<file path="src/rtl/cmul_pkg.sv">
// Shared constants, FSM state and partial-product step encoding for cmplx_mul_seq.
package cmul_pkg;

    localparam int unsigned W  = 32;
    localparam int unsigned PW = 64;
    localparam int unsigned OW = 66;

    typedef enum logic [1:0] {
        IDLE = 2'd0,
        MUL  = 2'd1,
        DONE = 2'd2
    } state_t;

    typedef logic [1:0] step_t;

    localparam step_t STEP_RR = 2'd0;  // ar*br
    localparam step_t STEP_II = 2'd1;  // ai*bi
    localparam step_t STEP_RI = 2'd2;  // ar*bi
    localparam step_t STEP_IR = 2'd3;  // ai*br

endpackage

</file>
<file path="src/rtl/vedic32.sv">
// 32x32 unsigned combinational multiplier, vertically-crosswise over 16-bit halves.
module vedic32 (
    input  logic [31:0] a,
    input  logic [31:0] b,
    output logic [63:0] p
);

    logic [31:0] ll, lh, hl, hh;

    assign ll = 32'(a[15:0])  * 32'(b[15:0]);
    assign lh = 32'(a[15:0])  * 32'(b[31:16]);
    assign hl = 32'(a[31:16]) * 32'(b[15:0]);
    assign hh = 32'(a[31:16]) * 32'(b[31:16]);

    assign p = {hh, ll} + (64'(lh) << 16) + (64'(hl) << 16);

endmodule

</file>
<file path="src/rtl/cmplx_mul_seq.sv">
// Sequenced complex multiplier: four partial products from one vedic32, accumulated into re/im.
// Optional feature macro: CMUL_CONJ_EN adds the conj_b port (multiply by conj(B)).
module cmplx_mul_seq
    import cmul_pkg::*;
#(
    parameter int unsigned W        = 32,
    parameter int unsigned PROD_REG = 0
) (
    input  logic          clk,
    input  logic          rst,
    input  logic          in_valid,
    output logic          in_ready,
    input  logic [W-1:0]  ar,
    input  logic [W-1:0]  ai,
    input  logic [W-1:0]  br,
    input  logic [W-1:0]  bi,
`ifdef CMUL_CONJ_EN
    input  logic          conj_b,
`endif
    output logic          out_valid,
    input  logic          out_ready,
    output logic [OW-1:0] re,
    output logic [OW-1:0] im,
    output logic          busy
);

    if (W != cmul_pkg::W) begin : g_bad_w
        $error("cmplx_mul_seq: W must be 32 to match vedic32");
    end

    state_t          state, state_nx;
    step_t           step;
    logic            drain;
    logic [W-1:0]    ar_q, ai_q, br_q, bi_q;
    logic [W-1:0]    mul_a, mul_b;
    logic [PW-1:0]   prod;
    logic            acc_v;
    step_t           acc_step;
    logic [PW-1:0]   acc_p;
    logic [OW-1:0]   pz;
    logic            conj;
    logic            accept;

    assign in_ready = (state == IDLE) && !rst;
    assign accept   = in_valid && in_ready;
    assign pz       = OW'(acc_p);

`ifdef CMUL_CONJ_EN
    logic conj_q;
    always_ff @(posedge clk) begin
        if (rst)         conj_q <= 1'b0;
        else if (accept) conj_q <= conj_b;
    end
    assign conj = conj_q;
`else
    assign conj = 1'b0;
`endif

    // Operand select for the shared multiplier
    always_comb begin
        mul_a = ai_q;
        mul_b = br_q;
        unique case (step)
            STEP_RR: begin mul_a = ar_q; mul_b = br_q; end
            STEP_II: begin mul_a = ai_q; mul_b = bi_q; end
            STEP_RI: begin mul_a = ar_q; mul_b = bi_q; end
            STEP_IR: begin mul_a = ai_q; mul_b = br_q; end
        endcase
    end

    vedic32 u_mul (
        .a (mul_a),
        .b (mul_b),
        .p (prod)
    );

    // Accumulation sees either the live product or the one issued a cycle earlier
    if (PROD_REG != 0) begin : g_prod_reg
        always_ff @(posedge clk) begin
            if (rst) begin
                acc_v    <= 1'b0;
                acc_step <= STEP_RR;
                acc_p    <= '0;
            end else begin
                acc_v    <= (state == MUL) && !drain;
                acc_step <= step;
                acc_p    <= prod;
            end
        end
    end else begin : g_prod_comb
        always_comb begin
            acc_v    = (state == MUL);
            acc_step = step;
            acc_p    = prod;
        end
    end

    always_ff @(posedge clk) begin
        if (rst) state <= IDLE;
        else     state <= state_nx;
    end

    always_comb begin
        state_nx = state;
        unique case (state)
            IDLE:    if (accept) state_nx = MUL;
            MUL:     if (acc_v && (acc_step == STEP_IR)) state_nx = DONE;
            DONE:    if (out_ready) state_nx = IDLE;
            default: state_nx = IDLE;
        endcase
    end

    always_ff @(posedge clk) begin
        if (rst) begin
            out_valid <= 1'b0;
            busy      <= 1'b0;
            re        <= '0;
            im        <= '0;
            step      <= STEP_RR;
            drain     <= 1'b0;
            ar_q      <= '0;
            ai_q      <= '0;
            br_q      <= '0;
            bi_q      <= '0;
        end else begin
            out_valid <= (state_nx == DONE);
            busy      <= (state_nx != IDLE);
            if (accept) begin
                ar_q  <= ar;
                ai_q  <= ai;
                br_q  <= br;
                bi_q  <= bi;
                re    <= '0;
                im    <= '0;
                step  <= STEP_RR;
                drain <= 1'b0;
            end else if (state == MUL) begin
                if (!drain) begin
                    if (step == STEP_IR) drain <= 1'b1;
                    else                 step  <= step + 2'd1;
                end
                if (acc_v) begin
                    unique case (acc_step)
                        STEP_RR: re <= re + pz;
                        STEP_II: re <= conj ? re + pz : re - pz;
                        STEP_RI: im <= conj ? im - pz : im + pz;
                        STEP_IR: im <= im + pz;
                    endcase
                end
            end
        end
    end

endmodule

</file>
<file path="config.mk">
export PLATFORM = asap7
export DESIGN_NAME = cmplx_mul_seq
export DESIGN_NICKNAME = d
export VERILOG_FILES = /design/src/rtl/cmul_pkg.sv /design/src/rtl/vedic32.sv /design/src/rtl/cmplx_mul_seq.sv
export SDC_FILE = /design/constraint.sdc
export NUM_CORES = 2
export LEC_CHECK = 0
export ABC_CLOCK_PERIOD_IN_PS = 5070
export BUFFER_PORTS_ARGS = -buffer_cell BUFx2_ASAP7_75t_R
export CORE_MARGIN = 0.5
export CORE_UTILIZATION = 50
export CORNER = WC
export DETAILED_ROUTE_END_ITERATION = 16
export GPL_ROUTABILITY_DRIVEN = 0
export HOLD_SLACK_MARGIN = 5.0
export MAX_ROUTING_LAYER = M5
export PLACE_DENSITY = 0.8
export SLEW_MARGIN = 10
export SYNTH_ARGS = -nofsm -noshare
export SYNTH_HDL_FRONTEND = slang
export SYNTH_SLANG_ARGS = --single-unit
</file>
<file path="constraint.sdc">
# times in ps, capacitances in fF
create_clock -name clk -period 5070 [get_ports clk]
set_input_delay 760.5 -clock clk [delete_from_list [all_inputs] [get_ports clk]]
set_output_delay 760.5 -clock clk [all_outputs]
set_load 10 [all_outputs]
</file>
# Yosys cells after proc, flatten, opt, wreduce, memory -nomap -nowiden
# Cells that the tools add are included.
[classes]
n_reduce_logical = 17
n_mux = 9
n_eq_ne = 6
bitwise = 2
n_addsub = 6
multipliers = 4
[op_table]
columns = ["op", "count"]
rows = [
  ["$add 66x64->66", 2],
  ["$pmux 66 s2", 1],
  ["$add 64x48->64", 2],
  ["$mul 16x16->32", 4],
  ["$pmux 32 s2", 2],
  ["$sub 66x64->66", 1],
  ["$reduce_or 2->1", 6],
  ["$eq 2x2->1 const B", 4],
  ["$mux 2", 3],
  ["$pmux 2 s3", 1],
  ["$eq 2x1->1 const B", 2],
  ["$logic_not 2->1", 2],
  ["$reduce_and 2->1", 2],
  ["$reduce_bool 2->1", 2],
  ["$logic_and 1x1->1", 3],
  ["$reduce_and 3->1", 1],
  ["$add 2x1->2 const B", 1],
  ["$mux 1", 2],
  ["$not 1->1", 2],
  ["$logic_not 1->1", 1],
]
[word_totals]
regBits = 267
in_bits = 132
output_inout_bits = 135
elab_cells = 55

# Depth between registers and ports, before layout
[depth]
depth_word = 8
depth_mapped = 71
ltp_nobuf = 61

# Cells and area by module
# A second synthesis with hierarchy kept.
[unflattened]
hier_cells = 8398
area_unflattened_um2 = 918.190
[by_module_without_submodules]
columns = ["module", "seq_area_each_um2", "cells_each", "n_inst", "area_per_inst_um2"]
rows = [
  ["vedic32", 0.000, 5008, 1, 529.633],
  ["cmplx_mul_seq", 77.566, 3390, 1, 388.557],
]

# Worst setup path after synthesis
# OpenSTA, ideal clock, no wires.
[synth_path]
path_kind = "reg-to-reg"
from = "register step[0], in the netlist acc_step[0]"
to = "register re[64]"
required_time_ps = 5040.5
slack_ps = 1619.5
n_path_buf = 10
path_stages_with_launch = 70
synth_period_minus_slack_ps = 3450.5
arrival_ps = 3421.0
setup_ps = 29.5
cell_sequence = "DFFHQNx1 BUFx3 XOR2x2 BUFx3 BUFx2 BUFx2 BUFx2 AOI21x1 BUFx2 BUFx2 BUFx2 NAND2x1 FAx1 FAx1 INVx1 FAx1 INVx1 FAx1 (+34 left out) OA31x2 OA211x2 XNOR2x2 INVx1 OR5x1 BUFx3 OR5x1 NAND3x1 XNOR2x2 OR4x1 OR4x1 OA21x2 AND3x1 OA31x2 OA21x2 XNOR2x2 OR3x1 AND3x1"
[synth_between]
elab_chain_len = 8
word_cells_on_any_way = 21
cone_classes = "4 x add/sub; 4 x mul; 3 x eq/ne; 3 x mux; 7 x reduce/logical"
[synth_rtl]
columns = ["item", "line_no", "source"]
rows = [
  ["start: declaration", "cmplx_mul_seq.sv:32", "step_t step;"],
  ["start signal: assignment", "cmplx_mul_seq.sv:140", "else step <= step + 2'd1;"],
  ["$eq 2x2->1 (tied with other cells)", "cmplx_mul_seq.sv:63", "unique case (step)"],
  ["$reduce_or 2->1 (no source line)", "--", ""],
  ["$pmux 32 s2", "cmplx_mul_seq.sv:63", ""],
  ["$mul 16x16->32 (on tied branches)", "vedic32.sv:10, vedic32.sv:11, vedic32.sv:13", ""],
  ["$add 64x48->64 (2 in series)", "vedic32.sv:15", "assign p = {hh, ll} + (64'(lh) << 16) + (64'(hl) << 16);"],
  ["$sub 66x64->66 / $add 66x64->66 (equally long branches)", "--", ""],
  ["$pmux 66 s2", "cmplx_mul_seq.sv:143", "unique case (acc_step)"],
  ["end signal: assignment", "cmplx_mul_seq.sv:144", "STEP_RR: re <= re + pz;"],
  ["end signal: assignment", "cmplx_mul_seq.sv:145", "STEP_II: re <= conj ? re + pz : re - pz;"],
  ["end: declaration", "cmplx_mul_seq.sv:22", "output logic [OW-1:0] re,"],
]
# Parallel ways exist; a longest one is shown, timed or not.
# A chain may end at the register's enable or synchronous reset.

# Worst setup path in the final report
[layout_path]
from = "register step[0], in the netlist acc_step[0]"
to = "register re[65]"
# Same word-level chain as after synthesis.

==> results list <==
- Result of the run: finished, final reports clean
- Number of placed I/O pins: 267
- The synthesized design contains 266 register bits.
- Total number of vias: 64300
* Wirelength per Cell: 2.52 um
- Detail Route M3 WL: 10.1 mm
* Top library cells by usage in the layout, fill and taps aside: INVx1_ASAP7_75t_R (1403), AND2x2_ASAP7_75t_R (1008), FAx1_ASAP7_75t_R (794)
* Die Height: 43.1 um
* First-pass DRT Iterations: 7
- All-Layer GR Usage: 17.1%
- TritonCTS built the clock tree.
- The via count of the first global-routing pass came to 60500.
* Compound-gate portion of the synthesized area: 15.0%
- Counting flops with an async set or reset pin after synthesis yields a share of 0%.
* Row count: 155
- Across the routed clock network, the largest skew measured is 19.8 ps.
* Number of gates resized after CTS: 0
- The die covers 1860 um^2.
- In this design, the stage delay of the slowest critical-path cell is 211 ps.
- Post-route minimum period: 3735 ps
- The total area inside the core boundary comes to 1760 um^2.
- On the critical path, the stage with the largest delay is an instance of FAx1_ASAP7_75t_R.
* Crit path max fanout: 34
* Maximum level of the CTS H-tree: 1
- Of all cell types, the one taking the most synthesized area is FAx1_ASAP7_75t_R.
- At the worst endpoint, the arrival time is 3842 ps.
- Largest delay contributor family on the critical path: compound AO/OA/AOI/OAI gates
- Category of the most critical setup path: flop to flop
- Dividing the detail-routed via count by the number of cells gives 7.89.
* Clock buffer count from CTS: 19
- Share of the clock period used by the worst path after layout: 73.7%
* Element type at the critical path start: flop
- Cell at the root of the clock tree: BUFx8_ASAP7_75t_R
* Most frequent standard cell in the layout excluding fill and tap cells: INVx1_ASAP7_75t_R
- The critical path contains buffers and inverters numbering 2 combined.
- Tightest Pin Transition: 297 ps
- Global routing finished with a remaining overflow of 0.
* Number of buffers on the longest clock path: 3
- Worst-case headroom to the max-slew limit: 7.14%
- After synthesis, the largest family of logic cells by area is simple AND/OR/NAND/NOR gates.
- In this run the cell area of the synthesized design comes to 887 um^2.
- Post-Synthesis Mean Instance Area: 0.112 um^2
- Unrepaired setup endpoints after global routing: no
- Across the run, the number of max-cap violations was 0.
- Peak Freq: 268 MHz
- # hold bufs at CTS: 0
* Post-synth net total: 8867
- Yosys warning count: 1
* Sequential share of the synthesized area: 8.74%
* Mapped Cells: 7941
- Routed signal wires occupy layers up through M5.
- After synthesis, the netlist uses 44 different library cells.
* Number of buffers inserted to repair setup after CTS: 0
- Summed over all failing endpoints, the final setup total negative slack is 0 ps.
- Insertion delay of the later-clocked pin in the worst-skew pair: 142 ps
* Class of the tightest hold or removal check: flop to flop
- Drc violations: 0
- Number of failing hold endpoints at the final stage: 0
- Setup violation total in the final timing report: 0
- The worst setup path is captured at a flop.
* Iteration-0 DRC count of the detailed router: 1762
- The area growth from synthesis to layout is 0.611%.
- The post-route netlist has 42.5% of its cells at a drive strength greater than 1.
- Summed over all nets, the half-perimeter wirelength after detailed placement is 16.7 mm.
* Number of pins exceeding their max-slew limit in the final report: 0
- After Yosys synthesis, XOR and XNOR cells account for 16.1% of the synthesized area.
* Total routed wirelength: 20.5 mm
- Initial Util: 50.4%
* TritonCTS sink count: 266
- By area the synthesized netlist is led by FAx1_ASAP7_75t_R (18%), XNOR2x2_ASAP7_75t_R (12%), AND2x2_ASAP7_75t_R (9.9%), DFFHQNx1_ASAP7_75t_R (8.7%), INVx1_ASAP7_75t_R (6.9%).
- Adder-Cell Fraction of Synth Area: 21.9%
- Share of the synthesized area in the top cell type: 18.3%
- Once detail routing completed, the nets flagged for antenna violations numbered 0.
- Most common flop cell mapped by yosys: DFFHQNx1_ASAP7_75t_R
- Total inserted antenna cells: 0
- Length of routed wiring on M2: 6.54 mm
* First-pass GRT wire length: 31.7 mm
* Simple-gate share of the synthesized area: 26.6%
- Routed length on M4: 3.36 mm
- The die is 43.1 um wide.
- Clock-pin slew on the worst setup and hold paths: 29 ps
- For the worst setup path, the data required time is 5177 ps.
- The net count of the finished layout is 8680.
- Number of port buffers: 266
* Pin count of the biggest net entering global routing: 88
cells in the mapped netlist (all sizes together), types with 51 or more instances:
| library cell | count |
|---|---|
| AND2 | 1008 |
| BUF | 573 |
| XNOR2 | 663 |
| AO21 | 213 |
| AND3 | 296 |
| OR3 | 256 |
| XOR2 | 226 |
| INV | 1405 |
| OAI21 | 121 |
| OR4 | 51 |
| OR2 | 194 |
| NAND2 | 563 |
| FA | 794 |
| MAJ | 248 |
| OA21 | 228 |
| AOI21 | 101 |
| OA211 | 250 |
| NOR2 | 167 |
| DFFHQN | 266 |
layer usage:
| layer | up-vias | track usage (%) |
|---|---|---|
| M7 | - | - |
| M6 | 0 | - |
| M4 | 437 | 4.57 |
| M5 | 0 | 1.85 |
| M1 | 22700 | - |
| M2 | 36200 | 30.3 |
| M3 | 4995 | 27.4 |
cells by family after synthesis:
group / count (synthesis)
buffers and inverters: 1978
AO/OA/AOI/OAI: 1124
adder cells (fa/ha/maj): 1042
AND/OR/NAND/NOR: 2642
XOR/XNOR: 889
flip-flops: 266
layout make-up:
type,instances,area (um^2)
fill,8387,868
multi-input combinational,5697,706
sequential,266,77.6
timing repair buffer,365,27.4
clock buffer,26,6.79
tap,388,11.3
inverter,1405,61.5
clock inverter,7,1.92
metrics by stage:
stage               cell area [um^2]  hold WS, ps  setup WS (ps)  std cells  utilization, %
floorplan                        887         84.4           1619       7941               -
finish                           893         90.8           1335       8154            50.7
detailed placement               884         90.2           1374       8114            50.2
global route                     893         91.6           1240       8154            50.7
CTS                              892         90.7           1367       8147            50.7
global placement                 884         87.5           1433       8114            50.2
flip-flops by register name, summed over array words and instances, names as in the netlist:
register  flops
im           66
re           66
ai_q         32
ar_q         32
bi_q         32
br_q         32
acc_step      2
state         2
busy          1
drain         1
path summary, 6_finish.rpt:
kind,startpoint,end,slack (ps),cells past startpoint
max,acc_step[0],re[65],1335,57
min,drain,drain,91,1
max reg2reg,acc_step[0],re[65],1335,57
min reg2reg,drain,drain,91,1
Power is left out: the tool's default activity adds up to more than one toggle a clock period on the data nets, which glitch-free logic cannot reach.
